[src/rtl/gray_decoder_pkg.sv]
// Shared constants for the Gray-code decoder board top: segment glyphs,
// scan digit indices and default timing.
package gray_decoder_pkg;

  localparam int unsigned DEFAULT_DEBOUNCE_CYCLES = 50_000;
  localparam int unsigned DEFAULT_REFRESH_CYCLES  = 50_000;

  typedef enum logic [1:0] {
    UNITS     = 2'd0,
    TENS      = 2'd1,
    HUNDREDS  = 2'd2,
    THOUSANDS = 2'd3
  } digitIdx_t;

  // Segment order {g,f,e,d,c,b,a}, active-low.
  localparam logic [6:0] SEG_0     = 7'b1000000;
  localparam logic [6:0] SEG_1     = 7'b1111001;
  localparam logic [6:0] SEG_2     = 7'b0100100;
  localparam logic [6:0] SEG_3     = 7'b0110000;
  localparam logic [6:0] SEG_4     = 7'b0011001;
  localparam logic [6:0] SEG_5     = 7'b0010010;
  localparam logic [6:0] SEG_6     = 7'b0000010;
  localparam logic [6:0] SEG_7     = 7'b1111000;
  localparam logic [6:0] SEG_8     = 7'b0000000;
  localparam logic [6:0] SEG_9     = 7'b0010000;
  localparam logic [6:0] SEG_BLANK = 7'b1111111;

  function automatic logic [6:0] segCode(input logic [3:0] d);
    case (d)
      4'd0:    segCode = SEG_0;
      4'd1:    segCode = SEG_1;
      4'd2:    segCode = SEG_2;
      4'd3:    segCode = SEG_3;
      4'd4:    segCode = SEG_4;
      4'd5:    segCode = SEG_5;
      4'd6:    segCode = SEG_6;
      4'd7:    segCode = SEG_7;
      4'd8:    segCode = SEG_8;
      4'd9:    segCode = SEG_9;
      default: segCode = SEG_BLANK;
    endcase
  endfunction

  function automatic digitIdx_t nextDigit(input digitIdx_t d);
    case (d)
      UNITS:    nextDigit = TENS;
      TENS:     nextDigit = HUNDREDS;
      HUNDREDS: nextDigit = THOUSANDS;
      default:  nextDigit = UNITS;
    endcase
  endfunction

  function automatic logic [3:0] anodeFor(input digitIdx_t d);
    case (d)
      UNITS:    anodeFor = 4'b1110;
      TENS:     anodeFor = 4'b1101;
      HUNDREDS: anodeFor = 4'b1011;
      default:  anodeFor = 4'b0111;
    endcase
  endfunction

endpackage

[src/rtl/button_debouncer.sv]
// Synchronises an asynchronous bouncy button, accepts a new level only after it
// has been stable for DEBOUNCE_CYCLES clocks, and flags the accepted rising edge.
module button_debouncer
  import gray_decoder_pkg::*;
#(
  parameter int unsigned DEBOUNCE_CYCLES = DEFAULT_DEBOUNCE_CYCLES
) (
  input  logic clk,
  input  logic rst,
  input  logic rawIn,
  output logic rise
);

  localparam int unsigned CW = (DEBOUNCE_CYCLES > 1) ? $clog2(DEBOUNCE_CYCLES) : 1;

  logic [1:0]    syncQ;
  logic [CW-1:0] stableCnt;
  logic          level;
  logic          levelPrev;

  always_ff @(posedge clk) begin
    if (rst) begin
      syncQ     <= '0;
      stableCnt <= '0;
      level     <= 1'b0;
      levelPrev <= 1'b0;
    end else begin
      syncQ     <= {syncQ[0], rawIn};
      levelPrev <= level;
      // Counter only runs while the synchronised input disagrees with the accepted level.
      if (syncQ[1] != level) begin
        if (stableCnt == CW'(DEBOUNCE_CYCLES - 1)) begin
          level     <= syncQ[1];
          stableCnt <= '0;
        end else begin
          stableCnt <= stableCnt + 1'b1;
        end
      end else begin
        stableCnt <= '0;
      end
    end
  end

  assign rise = level & ~levelPrev;

endmodule

[src/rtl/full_gray_decoder.sv]
// Board top: captures a Gray code on a debounced button press, shows the binary
// value on LEDs and its decimal value on a scanned 4-digit 7-segment display.
module full_gray_decoder
  import gray_decoder_pkg::*;
#(
  parameter int unsigned DEBOUNCE_CYCLES = DEFAULT_DEBOUNCE_CYCLES,
  parameter int unsigned REFRESH_CYCLES  = DEFAULT_REFRESH_CYCLES
) (
  input  logic       clk,
  input  logic       rst,
  input  logic       read,
  input  logic [3:0] inSwitch,
  output logic       Digito_unidad,
  output logic       Digito_decena,
  output logic       Digito_centena,
  output logic       Digito_milesima,
  output logic       Digito_unidadNAN,
  output logic       Digito_decenaNAN,
  output logic       Digito_centenaNAN,
  output logic       Digito_milesimaNAN,
  output logic [6:0] cSeg7,
  output logic       LED8,
  output logic       LED4,
  output logic       LED2,
  output logic       LED1
);

  localparam int unsigned RW = (REFRESH_CYCLES > 1) ? $clog2(REFRESH_CYCLES) : 1;

  logic [3:0]    swSync1;
  logic [3:0]    swSync2;
  logic [3:0]    grayQ;
  logic          pressRise;
  logic [3:0]    bin;
  logic          tens;
  logic [3:0]    units;
  logic [RW-1:0] refCnt;
  digitIdx_t     digitIdx;
  logic [3:0]    anodeQ;
  logic [3:0]    activeDigit;
  logic [3:0]    nanQ;

  button_debouncer #(
    .DEBOUNCE_CYCLES(DEBOUNCE_CYCLES)
  ) uDebounce (
    .clk  (clk),
    .rst  (rst),
    .rawIn(read),
    .rise (pressRise)
  );

  always_ff @(posedge clk) begin
    if (rst) begin
      swSync1 <= '0;
      swSync2 <= '0;
      grayQ   <= '0;
    end else begin
      swSync1 <= inSwitch;
      swSync2 <= swSync1;
      if (pressRise) grayQ <= swSync2;
    end
  end

  always_comb begin
    bin[3] = grayQ[3];
    bin[2] = bin[3] ^ grayQ[2];
    bin[1] = bin[2] ^ grayQ[1];
    bin[0] = bin[1] ^ grayQ[0];
    tens   = (bin >= 4'd10);
    units  = tens ? (bin - 4'd10) : bin;
  end

  // Anode register moves together with the index so glyph and anode switch in the same cycle.
  always_ff @(posedge clk) begin
    if (rst) begin
      refCnt   <= '0;
      digitIdx <= UNITS;
      anodeQ   <= anodeFor(UNITS);
      nanQ     <= '1;
    end else begin
      nanQ <= '1;
      if (refCnt == RW'(REFRESH_CYCLES - 1)) begin
        refCnt   <= '0;
        digitIdx <= nextDigit(digitIdx);
        anodeQ   <= anodeFor(nextDigit(digitIdx));
      end else begin
        refCnt <= refCnt + 1'b1;
      end
    end
  end

  always_comb begin
    case (digitIdx)
      UNITS:   activeDigit = units;
      TENS:    activeDigit = {3'b000, tens};
      default: activeDigit = 4'd0;
    endcase
    cSeg7 = segCode(activeDigit);
  end

  assign {Digito_milesima, Digito_centena, Digito_decena, Digito_unidad} = anodeQ;
  assign {Digito_milesimaNAN, Digito_centenaNAN, Digito_decenaNAN, Digito_unidadNAN} = nanQ;
  assign {LED8, LED4, LED2, LED1} = bin;

endmodule

[config.mk]
export PLATFORM = asap7
export DESIGN_NAME = full_gray_decoder
export DESIGN_NICKNAME = d
export VERILOG_FILES = /design/src/rtl/gray_decoder_pkg.sv /design/src/rtl/button_debouncer.sv /design/src/rtl/full_gray_decoder.sv
export SDC_FILE = /design/constraint.sdc
export NUM_CORES = 1
export LEC_CHECK = 0
export ABC_AREA = 1
export BUFFER_PORTS_ARGS = -buffer_cell BUFx2_ASAP7_75t_R
export CAP_MARGIN = 20
export CORE_AREA = 1.5 1.5 10.1 10.3
export CORNER = TC
export CTS_CLUSTER_SIZE = 16
export DETAILED_ROUTE_END_ITERATION = 10
export DIE_AREA = 0 0 11.6 11.8
export PLACE_DENSITY = 0.76
export SYNTH_ARGS = -nofsm -noshare
export SYNTH_HDL_FRONTEND = slang
export SYNTH_SLANG_ARGS = --single-unit
[constraint.sdc]
# times in ps, capacitances in fF
create_clock -name clk -period 272 [get_ports clk]
set_input_delay 27.2 -clock clk [delete_from_list [all_inputs] [get_ports clk]]
set_output_delay 27.2 -clock clk [all_outputs]
set_load 1 [all_outputs]
# Yosys cells after proc, flatten, opt, wreduce, memory -nomap -nowiden
# Memories as Yosys holds them, arrays and structs flattened.
# Cells that the tools add are included.
dict set report op_classes {
  add_sub_neg 3
  order_cmp 1
  n_eq_ne 7
  mux 6
  bitwise_logic 6
  n_reduce_logical 5
}
# cell count
set op_table {}
lappend op_table {{16-bit by 1-bit adder with 16-bit output, second input constant} 2}
lappend op_table {{16-bit equality test, second input constant} 2}
lappend op_table {{4-bit case mux with 3 select lines} 1}
lappend op_table {{4-bit case mux with 2 select lines} 1}
lappend op_table {{2-bit case mux with 3 select lines} 1}
lappend op_table {{2-bit by 1-bit equality test with 1-bit output, second input constant} 2}
lappend op_table {{2-bit equality test, second input constant} 2}
lappend op_table {{4-bit >= comparator, second input constant} 1}
lappend op_table {{2-bit zero test} 2}
lappend op_table {{2-bit two-way mux} 2}
lappend op_table {{4-bit two-way mux} 1}
lappend op_table {{4-bit subtractor, second input constant} 1}
lappend op_table {{3-bit OR reduction} 1}
lappend op_table {{1-bit XOR} 3}
lappend op_table {{1-bit NOT} 2}
lappend op_table {{2-bit AND reduction} 1}
lappend op_table {{2-bit OR reduction} 1}
lappend op_table {{1-bit AND} 1}
lappend op_table {{1-bit inequality test} 1}
dict set report word_totals {
  regBits 54
  rom_bits 112
  inputBits 7
  output_inout_bits 19
  word_cells 39
  n_memories 1
}
# memory words word_bits read_ports rd_clocked_by_memory_dff wr line
set mem_list {}
lappend mem_list {{(name not given)} 16 7 1 0 0 gray_decoder_pkg.sv:29} ;# case (d)

# Depth between registers and ports, before layout
# Gate-level depths: netlist (run 1).
# An unclocked memory read counts as a cell.
dict set report depth {
  depth_word 7
  mapped_depth 9
  depth_no_buf 8
}

# By module
# A second synthesis (run 1) with hierarchy kept.
dict set report unflattened {
  cells_unflattened 338
  hier_area_um2 41.713
}
# mod n_inst cells_each area_per_inst_um2 seq_area_each_um2
set by_module_without_submodules {}
lappend by_module_without_submodules {full_gray_decoder 1 201 24.567 9.914}
lappend by_module_without_submodules {button_debouncer 1 137 17.146 5.832}

# Worst setup path before layout (run 1)
# No wires, ideal clock.
dict set report synth_path {
  path_kind {reg-to-output}
  startpoint {reg grayQ[3]}
  endpoint {out cSeg7[1]}
  arrival_time_ps 243.7
  required_time_ps 244.8
  slack_ps 1.1
  path_stages_with_launch 9
  path_buffers 1
  cell_sequence {DFFHQNx1 BUFx6f XOR2x2 NAND2x2 AOI21x1 NOR2x1 OAI21x1 AOI21x1 AND2x4}
}
dict set report synth_between {
  elab_chain_cells 7
  elab_cells_between_ends 8
  classes_between {add/sub: 1; order compare: 1; mux: 2; bitwise: 3; memory: 1}
}
# element line
set synth_rtl {}
lappend synth_rtl {{start, declared} full_gray_decoder.sv:32} ;# logic [3:0] grayQ;
lappend synth_rtl {{start signal, assigned} full_gray_decoder.sv:60} ;# if (pressRise) grayQ <= swSync2;
lappend synth_rtl {{1-bit XOR (*)} full_gray_decoder.sv:66} ;# bin[2] = bin[3] ^ grayQ[2];
lappend synth_rtl {{net LED4} full_gray_decoder.sv:23} ;# output logic LED4,
lappend synth_rtl {{1-bit XOR} full_gray_decoder.sv:67} ;# bin[1] = bin[2] ^ grayQ[1];
lappend synth_rtl {{1-bit XOR} full_gray_decoder.sv:68} ;# bin[0] = bin[1] ^ grayQ[0];
lappend synth_rtl {{4-bit subtractor or 4-bit >= comparator (tied branches)} {full_gray_decoder.sv:70, full_gray_decoder.sv:69}}
lappend synth_rtl {{4-bit two-way mux} full_gray_decoder.sv:70} ;# units = tens ? (bin - 4'd10) : bin;
lappend synth_rtl {{4-bit case mux with 2 select lines (*)} full_gray_decoder.sv:93} ;# case (digitIdx)
lappend synth_rtl {{memory 16 x 7 bit (*)} n/a}
lappend synth_rtl {{end, declared} full_gray_decoder.sv:21} ;# output logic [6:0] cSeg7,
# Mark *: on every way through the listed nets, which the timed path passes. The rest lies on a longest branch.

# Worst setup path in the final report (run 1)
dict set report layout_path {
  startpoint {reg grayQ[3]}
  endpoint {out cSeg7[5]}
}
dict set report layout_between {
  elab_chain_cells 7
  elab_cells_between_ends 8
  classes_between {add/sub: 1; order compare: 1; mux: 2; bitwise: 3; memory: 1}
}
# element line
set layout_rtl {}
lappend layout_rtl {{1-bit XOR} full_gray_decoder.sv:66}
lappend layout_rtl {{1-bit XOR} full_gray_decoder.sv:67}
lappend layout_rtl {{1-bit XOR} full_gray_decoder.sv:68}
lappend layout_rtl {{4-bit subtractor or 4-bit >= comparator (tied branches)} {full_gray_decoder.sv:70, full_gray_decoder.sv:69}}
lappend layout_rtl {{4-bit two-way mux} full_gray_decoder.sv:70}
lappend layout_rtl {{4-bit case mux with 2 select lines (*)} full_gray_decoder.sv:93}
lappend layout_rtl {{memory 16 x 7 bit (*)} n/a}
# Mark *: on every way between the ends. The rest lies on a longest branch, timed or not.

==> metrics.md, run 1 <==
| Metric | Value |
|---|---|
| Antenna cell count | 0 |
| Drt via density | 5.80 |
| Comb pwr share | 0.041 |
| Max VDD drop | 3.92 mV |
| Clk pwr share | 0.373 |
| Share of cells above drive strength 1 | 0.312 |
| IO Pins | 26 |
| Final ANT Viol Nets | 0 |
| Vias in the first global route | 2382 |
| Routed length on M4 | 35 um |
| CTS Buffer Depth | 2 |
| Setup crit start kind | flip-flop |
| Initial core utilization | 0.518 |
| Area Overhead vs Synth | 18.7% |
| Synth Instances | 308 |
| Hold crit path type | in2reg |
| Max-slew violation count | 0 |
| RSZ-0062 raised after global routing | true |
| Fmax achieved | 2860 MHz |
| Post-layout net count | 375 |
| Leakage Power | 0.0448 uW |
| Largest net degree at the start of global routing | 18 |
| Max-cap violations | 0 |
| Top FF cell, synth | DFFHQNx1 |
| Setup violations, final | 8 |
| Post-synthesis sequential area ratio | 0.410 |
| Final HPWL DP | 435 um |
| Switching power | 87.9 uW |
| Final setup skew | 7.63 ps |
| Failing checks | negative setup slack |
| GR Util All Layers | 0.0532 |
| Final std cells w/o fill | 433 |
| M3 wire length | 283 um |
| Vias | 2510 |
| Worst Path Arrival | 323 ps |
| Syn Area/Cell | 0.125 um2 |
| WL per Instance | 1.30 um |
| Global route overflow | 0 |
| Die height | 11.8 um |
| Hold Fails Final Rpt | 0 |
| CTS tree | built |
| Synth area leaders | DFFHQNx1 41%, NOR2x1 8.7%, NAND2x1 8.4%, INVx1 5.2%, AND3x1 4.3% |
| Setup WS post-layout | -77.8 ps |
| Row cnt | 32 |
| Commonest cells post-synth | 54 x DFFHQNx1, 46 x INVx1, 38 x NOR2x1 |
| GPL Wtd Cong | 0.532 |
| Die area | 137 um2 |
| CTS Buf Count | 5 |
| M2 wire length | 225 um |
| Tmin final | 350 ps |
| Sequential power share | 0.586 |
| Synth Register Bits | 54 |
| Yosys cell types | 32 |
| Status | finished with violations |
| Maximum fanout along the worst path | 5 |
| Synth Warn # | 1 |
| Worst endpoint required time | 245 ps |
| Buf/Inv on CP | 4 |
| Period utilization | 1.29 |
| Die X | 11.6 um |
| Post-synth top area share | 0.410 |
| Internal power component | 316 uW |
| Kind of critical path | reg2out |
| Root Buffer | BUFx2 |
| CP endpoint kind | primary output |
| Final WL | 563 um |
| Slew @ Worst Pin | 69.0 ps |
| Clock Sinks | 54 |
| Top-count cell post-synth | DFFHQNx1 |
| Clock Latency Late Sink | 62 ps |
| First DRT Iteration DRCs | 66 |
| Cell Chain, Critical Path | BUFx3 > NOR2x1 > AO21x1 > AND3x1 > INVx1 > OAI21x1 > BUFx3 > OAI21x1 > NOR2x1 > BUFx3 |
| Port Buffers | 21 |
| Slew Limit Headroom | 0.784 |
| Synth area leader | DFFHQNx1 |
| Post-synth ARST share | 0 |
| PwrDens | 8860 nW/um2 |
| Largest stage delay, worst path | 71 ps |
| DRC | 0 |
| Net Sw Frac | 0.218 |
| CTS H-tree depth | 2 |
| Core box area | 74.2 um2 |
| Slowest stage cell on the critical path | DFFHQNx1 |
| Detailed Routing Iterations Pass 1 | 3 |
| Top delay family on crit path | buffers and inverters |
| Most frequent CP cell | BUFx3 |
| Synth Cell Area | 38.4 um2 |
| Tot Pwr | 404 uW |
| Placed Cells | 412 |
| First-pass GRT wire length | 987 um |
| Clk pin slew, worst setup/hold paths | 52 ps |
[sequential cells by signal, indices dropped and copies added (netlist names)]
signal               flops
swSync1                  4
uDebounce.levelPrev      1
uDebounce.level          1
uDebounce.stableCnt     16
refCnt                  16
swSync2                  4
uDebounce.syncQ          2
grayQ                    4
digitIdx                 2
anodeQ                   4
[what timing repair did]
item / in CTS / in global routing
hold endpoints to repair: 5 / 6
setup buffers: 1 / 1
setup endpoints to repair: 9 / 11
pin swaps: 1 / 2
hold buffers: 10 / 1
resized for setup: 10 / 0
[cell usage in the layout, fill, tap and decap left out, types with 5 or more instances in the layout]
master,Yosys,final
AND3x1,19,19
BUFx3,1,36
OA21x2,9,9
AND2x2,14,14
AOI21x1,14,14
DFFHQNx1,54,54
INVx1,46,46
NAND2x1,37,37
NOR2x1,38,38
OAI21x1,10,10
AO21x1,6,6
BUFx2,7,28
OR3x1,8,8
XOR2x2,5,5
[power by group through the flow]
stage	Sequential, uW	Combinational [uW]	Clock (uW)
final	237	16.6	151
after global routing	237	17.6	158
after CTS	237	16.2	151
after detailed placement	248	13.8	0
after global placement	248	13.6	0
after floorplan	248	11.4	0
[tightest hold or removal path, delay by kind of cell]
kind / cells / cell delay, ps
buf+inv: 3 / 49
simple gates: 1 / 18
[final timing paths]
check,start,end,slack (ps),cells past startpoint
max,grayQ[3],cSeg7[5],-78,10
min reg2reg,swSync1[2],swSync2[2],44,1
max reg2reg,uDebounce.stableCnt[3],uDebounce.stableCnt[11],11,7
min,inSwitch[3],swSync1[3],10,4
[routing by layer]
layer  GRT usage  share of wire  vias to the layer above
M7             0              0                        -
M6             0              0                        0
M5        0.0136          0.032                        0
M4        0.0185          0.062                       20
M1             -              -                     1084
M2         0.115           0.40                     1318
M3         0.111           0.50                       88
[kinds of logic after synthesis]
logic type / after synthesis / share of synthesized area
AO/OA/AOI/OAI: 45 / 0.130
XOR/XNOR: 7 / 0.0292
buffers and inverters: 60 / 0.0827
flip-flops: 54 / 0.410
other: 1 / 0.00114
AND/OR/NAND/NOR: 141 / 0.347
[area by class of cell]
type	instances	area (um2)
multi-input combinational	193	19.4
clock inverter	1	0.102
clock buffer	7	1.01
tie	4	0.175
fill	376	28.6
sequential	54	15.7
timing repair buffer	60	4.97
tap	64	1.87
inverter	50	2.29
[per-stage QoR]
| step | hold WS [ps] | util | worst slack (ps) | area (um2) | TNS, ps |
|---|---|---|---|---|---|
| after floorplan | 34.2 | - | 1.15 | 38.5 | 0 |
| after global placement | 48.9 | 0.584 | -13.1 | 43.3 | -40.0 |
| after detailed placement | 49.2 | 0.584 | -17.3 | 43.3 | -67.1 |
| after CTS | 0.326 | 0.613 | -77.9 | 45.4 | -496 |
| after global routing | 7.44 | 0.615 | -95.4 | 45.6 | -635 |
| final | 10.3 | 0.615 | -77.8 | 45.6 | -489 |
Note: power is estimated with default switching activity, not from simulation.
==> inputs of run 2 (changes only) <==
- SETUP_SLACK_MARGIN: unset -> 15.0
==> metrics.md, run 2 (same netlist as run 1, synthesis figures left out) <==
| Metric | Value |
|---|---|
| Root Buffer | BUFx2 |
| Grt M3 use | 0.110 |
| Clock Latency Late Sink | 62 ps |
| Reg2reg end | digitIdx[0] |
| Cell Chain, Critical Path | BUFx3 > NOR2x2 > AO21x1 > AND3x1 > INVx1 > OAI21x1 > AOI21x1 > AND2x4 > BUFx6f |
| DRC | 0 |
| Initial core utilization | 0.518 |
| Hold crit path type | in2reg |
| Global route overflow | 0 |
| Tot Pwr | 367 uW |
| Sequential power share | 0.645 |
| Die X | 11.6 um |
| Maximum fanout along the worst path | 5 |
| CP startpoint | grayQ[3] |
| Most frequent standard cell in the layout excluding fill and tap cells | DFFHQNx1 |
| Final ANT Viol Nets | 0 |
| Placed cell areas | 43.6 um2 |
| Internal power component | 271 uW |
| Reg2reg path depth | 8 |
| Critical Path End | cSeg7[1] |
| Hold depth | 4 |
| CTS Buf Count | 5 |
| Net Sw Frac | 0.261 |
| M2 wire length | 236 um |
| Reg2reg start | refCnt[9] |
| Routed length on M4 | 33 um |
| Top Registers | refCnt x16, uDebounce.stableCnt x16 |
| Design area | 46.4 um2 |
| Kind of critical path | reg2out |
| Setup WS post-layout | -81.4 ps |
| Slew Limit Headroom | 0.778 |
| Most frequent cells in the layout | 54 x DFFHQNx1, 45 x INVx1, 44 x BUFx3, 36 x NAND2x1, 36 x NOR2x1 |
| First-pass GRT wire length | 996 um |
| Hold Fails Final Rpt | 0 |
| CTS Buffer Depth | 2 |
| Final WL | 580 um |
| Core box area | 74.2 um2 |
| Largest stage delay, worst path | 72 ps |
| Drt via density | 5.72 |
| Worst Path Arrival | 326 ps |
| Switching power | 95.8 uW |
| RSZ-0062 raised after global routing | true |
| Tmin final | 353 ps |
| Area Overhead vs Synth | 20.7% |
| Slew @ Worst Pin | 71.0 ps |
| Setup crit start kind | flip-flop |
| Antenna cell count | 0 |
| Clock Sinks | 54 |
| WL per Instance | 1.32 um |
| Max VDD drop | 2.99 mV |
| PwrDens | 7920 nW/um2 |
| Detailed Routing Iterations Pass 1 | 2 |
| Row cnt | 32 |
| Largest net degree at the start of global routing | 20 |
| Setup violations, final | 9 |
| Port Buffers | 21 |
| Die height | 11.8 um |
| Grt M4 use | 0.0159 |
| Fmax achieved | 2830 MHz |
| Flop2flop setup slack | 25 ps |
| Vias | 2523 |
| Clk pin slew, worst setup/hold paths | 55 ps |
| Share of cells above drive strength 1 | 0.337 |
| Post-layout net count | 383 |
| CTS H-tree depth | 2 |
| Clk pwr share | 0.309 |
| Status | finished with violations |
| GPL Wtd Cong | 0.532 |
| GR Util All Layers | 0.0532 |
| Max-slew violation count | 0 |
| GRT busiest layer | M2 |
| Vias in the first global route | 2478 |
| Final HPWL DP | 433 um |
| First DRT Iteration DRCs | 48 |
| CTS tree | built |
| Comb pwr share | 0.045 |
| Max-cap violations | 0 |
| Leakage Power | 0.0460 uW |
| M3 wire length | 288 um |
| Final setup skew | 6.93 ps |
| CP endpoint kind | primary output |
| Failing checks | negative setup slack |
| GR Util M2 | 0.115 |
| Slowest stage cell on the critical path | DFFHQNx1 |
| Period utilization | 1.30 |
| Worst endpoint required time | 245 ps |
| IO Pins | 26 |
| Die area | 137 um2 |
run 2: critical path: cells and delay by family (launching register included):
family          cells  cell delay [ps]
simple gates        3               55
buf+inv             3               54
compound gates      3               83
flops               1               72
run 2: worst min-delay path by stage:
stage | start | end | slack [ps]
2_1_floorplan | inSwitch[0] | swSync1[0] | 34
3_3_place_gp | swSync1[3] | swSync2[3] | 49
3_5_place_dp | swSync1[2] | swSync2[2] | 50
4_1_cts | inSwitch[2] | swSync1[2] | 7
5_1_grt | inSwitch[2] | swSync1[2] | 5
6_report | inSwitch[2] | swSync1[2] | 8
run 2: cell type report:
| cell class | instances | area [um2] |
|---|---|---|
| Clock buffer | 5 | 0.365 |
| Clock inverter | 3 | 0.569 |
| Fill cell | 394 | 27.8 |
| Inverter | 50 | 2.30 |
| Multi-Input combinational cell | 193 | 19.7 |
| Sequential cell | 54 | 15.7 |
| Tap cell | 64 | 1.87 |
| Tie cell | 4 | 0.175 |
| Timing Repair Buffer | 68 | 5.67 |
run 2: through the flow:
| stage | hold WS [ps] | std cells | worst slack [ps] | setup TNS [ps] | util |
|---|---|---|---|---|---|
| final | 8.26 | 441 | -81.4 | -554 | 0.625 |
| after global routing | 4.88 | 441 | -99.8 | -710 | 0.625 |
| after CTS | 6.86 | 437 | -82.6 | -567 | 0.619 |
| after global placement | 49.4 | 414 | -13.5 | -48.0 | 0.588 |
| after detailed placement | 49.8 | 414 | -18.9 | -81.7 | 0.588 |
| after floorplan | 34.2 | 311 | 1.21 | 0 | - |
run 2: what timing repair did:
action	4_1_cts	5_1_grt
resized for setup	11	2
endpoints found under the setup margin	10	13
hold endpoints to repair	11	0
setup buffers	5	4
pin swaps	1	1
hold buffers	11	0
run 2: power groups by stage:
stage	clock network [uW]	logic, uW	registers [uW]
after floorplan	0	11.4	248
after global placement	0	13.7	248
after detailed placement	0	13.8	248
after CTS	115	16.5	237
after global routing	122	17.7	237
final	114	16.6	237
run 2: layer usage:
metal / up-vias / share of wire
M7: - / 0
M4: 20 / 0.057
M3: 75 / 0.50
M2: 1328 / 0.41
M6: 0 / 0
M1: 1100 / -
M5: 0 / 0.036
==> inputs of run 3 (changes only) <==
- CELL_PAD_IN_SITES_DETAIL_PLACEMENT: unset -> 0
- CELL_PAD_IN_SITES_GLOBAL_PLACEMENT: unset -> 2
- CORE_AREA: 1.5 1.5 10.1 10.3 -> 1.5 1.5 12.1 12.3
- DIE_AREA: 0 0 11.6 11.8 -> 0 0 13.6 13.8
- PLACE_DENSITY: 0.76 -> unset
- PLACE_DENSITY_LB_ADDON: unset -> 0.1
==> metrics.md, run 3 (same netlist as run 1, synthesis figures left out) <==
| Metric | Value |
|---|---|
| Status | finished with violations |
| Failing checks | negative setup slack |
| Kind of critical path | reg2out |
| Setup TNS | -598 ps |
| Final ANT Viol Nets | 0 |
| Vias in the first global route | 2329 |
| Hold crit path type | in2reg |
| CP endpoint kind | primary output |
| Worst endpoint required time | 245 ps |
| Sequential power share | 0.638 |
| Maximum fanout along the worst path | 4 |
| Hold EP | uDebounce.syncQ[0] |
| Slew @ Worst Pin | 67.1 ps |
| IO Pins | 26 |
| RSZ-0062 raised after global routing | true |
| Setup WS pre-CTS | -15.5 ps |
| First-pass GRT wire length | 1030 um |
| Slew Limit Headroom | 0.790 |
| CTS H-tree depth | 2 |
| Most frequent cells in the layout | 54 x DFFHQNx1, 45 x INVx1, 44 x BUFx3, 36 x NOR2x1, 35 x NAND2x1 |
| Flop2flop setup slack | 25 ps |
| Share of cells above drive strength 1 | 0.349 |
| Reg2reg start | uDebounce.stableCnt[5] |
| Clk pwr share | 0.312 |
| Core box area | 111 um2 |
| Port Buffers | 21 |
| Setup WS post-layout | -85.9 ps |
| Largest stage delay, worst path | 74 ps |
| Design area | 47.5 um2 |
| Die height | 13.8 um |
| Most frequent CP cell | BUFx3 |
| CTS Buffer Depth | 2 |
| M2 wire length | 287 um |
| Die area | 188 um2 |
| Final WL | 626 um |
| Row cnt | 39 |
| Area Overhead vs Synth | 23.7% |
| Final setup skew | 7.29 ps |
| Leakage Power | 0.0465 uW |
| CTS Buf Count | 5 |
| Tmin final | 358 ps |
| Antenna cell count | 0 |
| Slowest stage cell on the critical path | DFFHQNx1 |
| Clock Latency Late Sink | 65 ps |
| Vias | 2476 |
| CTS tree | built |
| Hold Fails Final Rpt | 0 |
| Hold depth | 4 |
| DRC | 0 |
| Reg2reg path depth | 7 |
| Routed length on M4 | 27 um |
| Net Sw Frac | 0.266 |
| Detailed Routing Iterations Pass 1 | 2 |
| Max-cap violations | 0 |
| Worst Path Arrival | 331 ps |
| GPL Wtd Cong | 0.490 |
| Placed cell areas | 44.4 um2 |
| Root Buffer | BUFx2 |
| PwrDens | 7820 nW/um2 |
| End-of-flow core utilization | 0.426 |
| Global route overflow | 0 |
| Final HPWL DP | 476 um |
| Drt via density | 5.39 |
| Setup violations, final | 9 |
| Switching power | 98.8 uW |
| Reg2reg end | uDebounce.stableCnt[11] |
| Max VDD drop | 2.41 mV |
| Comb pwr share | 0.051 |
| Clk pin slew, worst setup/hold paths | 58 ps |
| Initial core utilization | 0.345 |
| Internal power component | 273 uW |
| Top Registers | refCnt x16, uDebounce.stableCnt x16 |
| M3 wire length | 290 um |
| Max-slew violation count | 0 |
| Hold Path Origin | read |
| Period utilization | 1.32 |
| Post-layout net count | 387 |
| Setup crit start kind | flip-flop |
| Clock Sinks | 54 |
| First DRT Iteration DRCs | 20 |
| Largest net degree at the start of global routing | 20 |
| Die X | 13.6 um |
| WL per Instance | 1.36 um |
| Most frequent standard cell in the layout excluding fill and tap cells | DFFHQNx1 |
| GR Util All Layers | 0.0425 |
| Cell Chain, Critical Path | BUFx3 > NOR2x1 > AO21x1 > AND3x1 > INVx1 > OAI21x1 > BUFx3 > OAI21x1 > AOI21x1 > BUFx3 |
| Fmax achieved | 2790 MHz |
==> run 3: changes by cell type in the layout (fill, tap and decap cells not counted), sizes merged <==
cell / change
INV: -1
CKINVDC: +1
BUF: +4
==> run 3: worst max path at each step <==
stage	start	endpoint	slack (ps)	cells past startpoint
floorplan	grayQ[3]	cSeg7[1]	1	8
global placement	grayQ[3]	cSeg7[1]	-12	9
detailed placement	grayQ[3]	cSeg7[1]	-16	9
CTS	grayQ[3]	cSeg7[1]	-93	8
global route	grayQ[3]	cSeg7[3]	-108	10
finish	grayQ[3]	cSeg7[0]	-86	10
==> run 3: final cells by class <==
class                           count  area [um2]
Fill cell                         607        63.9
Multi-Input combinational cell    193        19.9
Sequential cell                    54        15.7
Timing Repair Buffer               72        6.04
Inverter                           50        2.30
Tap cell                           78        2.27
Clock inverter                      3       0.744
Clock buffer                        5       0.365
Tie cell                            4       0.175
==> run 3: metal layers <==
metal,GRT usage,share of wire,vias to the layer above
M7,0,0,-
M6,0,0,0
M2,0.101,0.46,1288
M1,-,-,1107
M4,0.0160,0.043,19
M3,0.0759,0.46,62
M5,0.0173,0.032,0
==> run 3: power by group through the flow <==
stage / Sequential (uW) / Clock [uW] / Combinational, uW
6_report: 237 / 116 / 18.8
5_1_grt: 237 / 126 / 20.1
4_1_cts: 237 / 120 / 17.7
3_5_place_dp: 248 / 0 / 15.0
3_3_place_gp: 248 / 0 / 14.9
2_1_floorplan: 248 / 0 / 11.4
==> run 3: timing repair <==
action,CTS,global route
setup buffers,5,3
hold endpoints to repair,12,3
pin swaps,10,11
setup endpoints to repair,13,14
hold buffers,11,3
gates resized for setup,12,3
==> run 3: critical path: cells and delay by family, from the launching register on <==
kind | cells | cell delay (ps)
compound gates | 4 | 78
buf+inv | 4 | 83
flops | 1 | 74
simple gates | 2 | 30
==> run 3: per-stage QoR <==
stage,total power (uW),cells,hold WS [ps]
global placement,262,432,49.4
detailed placement,263,432,49.2
finish,371,459,5.56
global route,384,459,0.576
CTS,375,455,1.02
floorplan,259,311,34.2
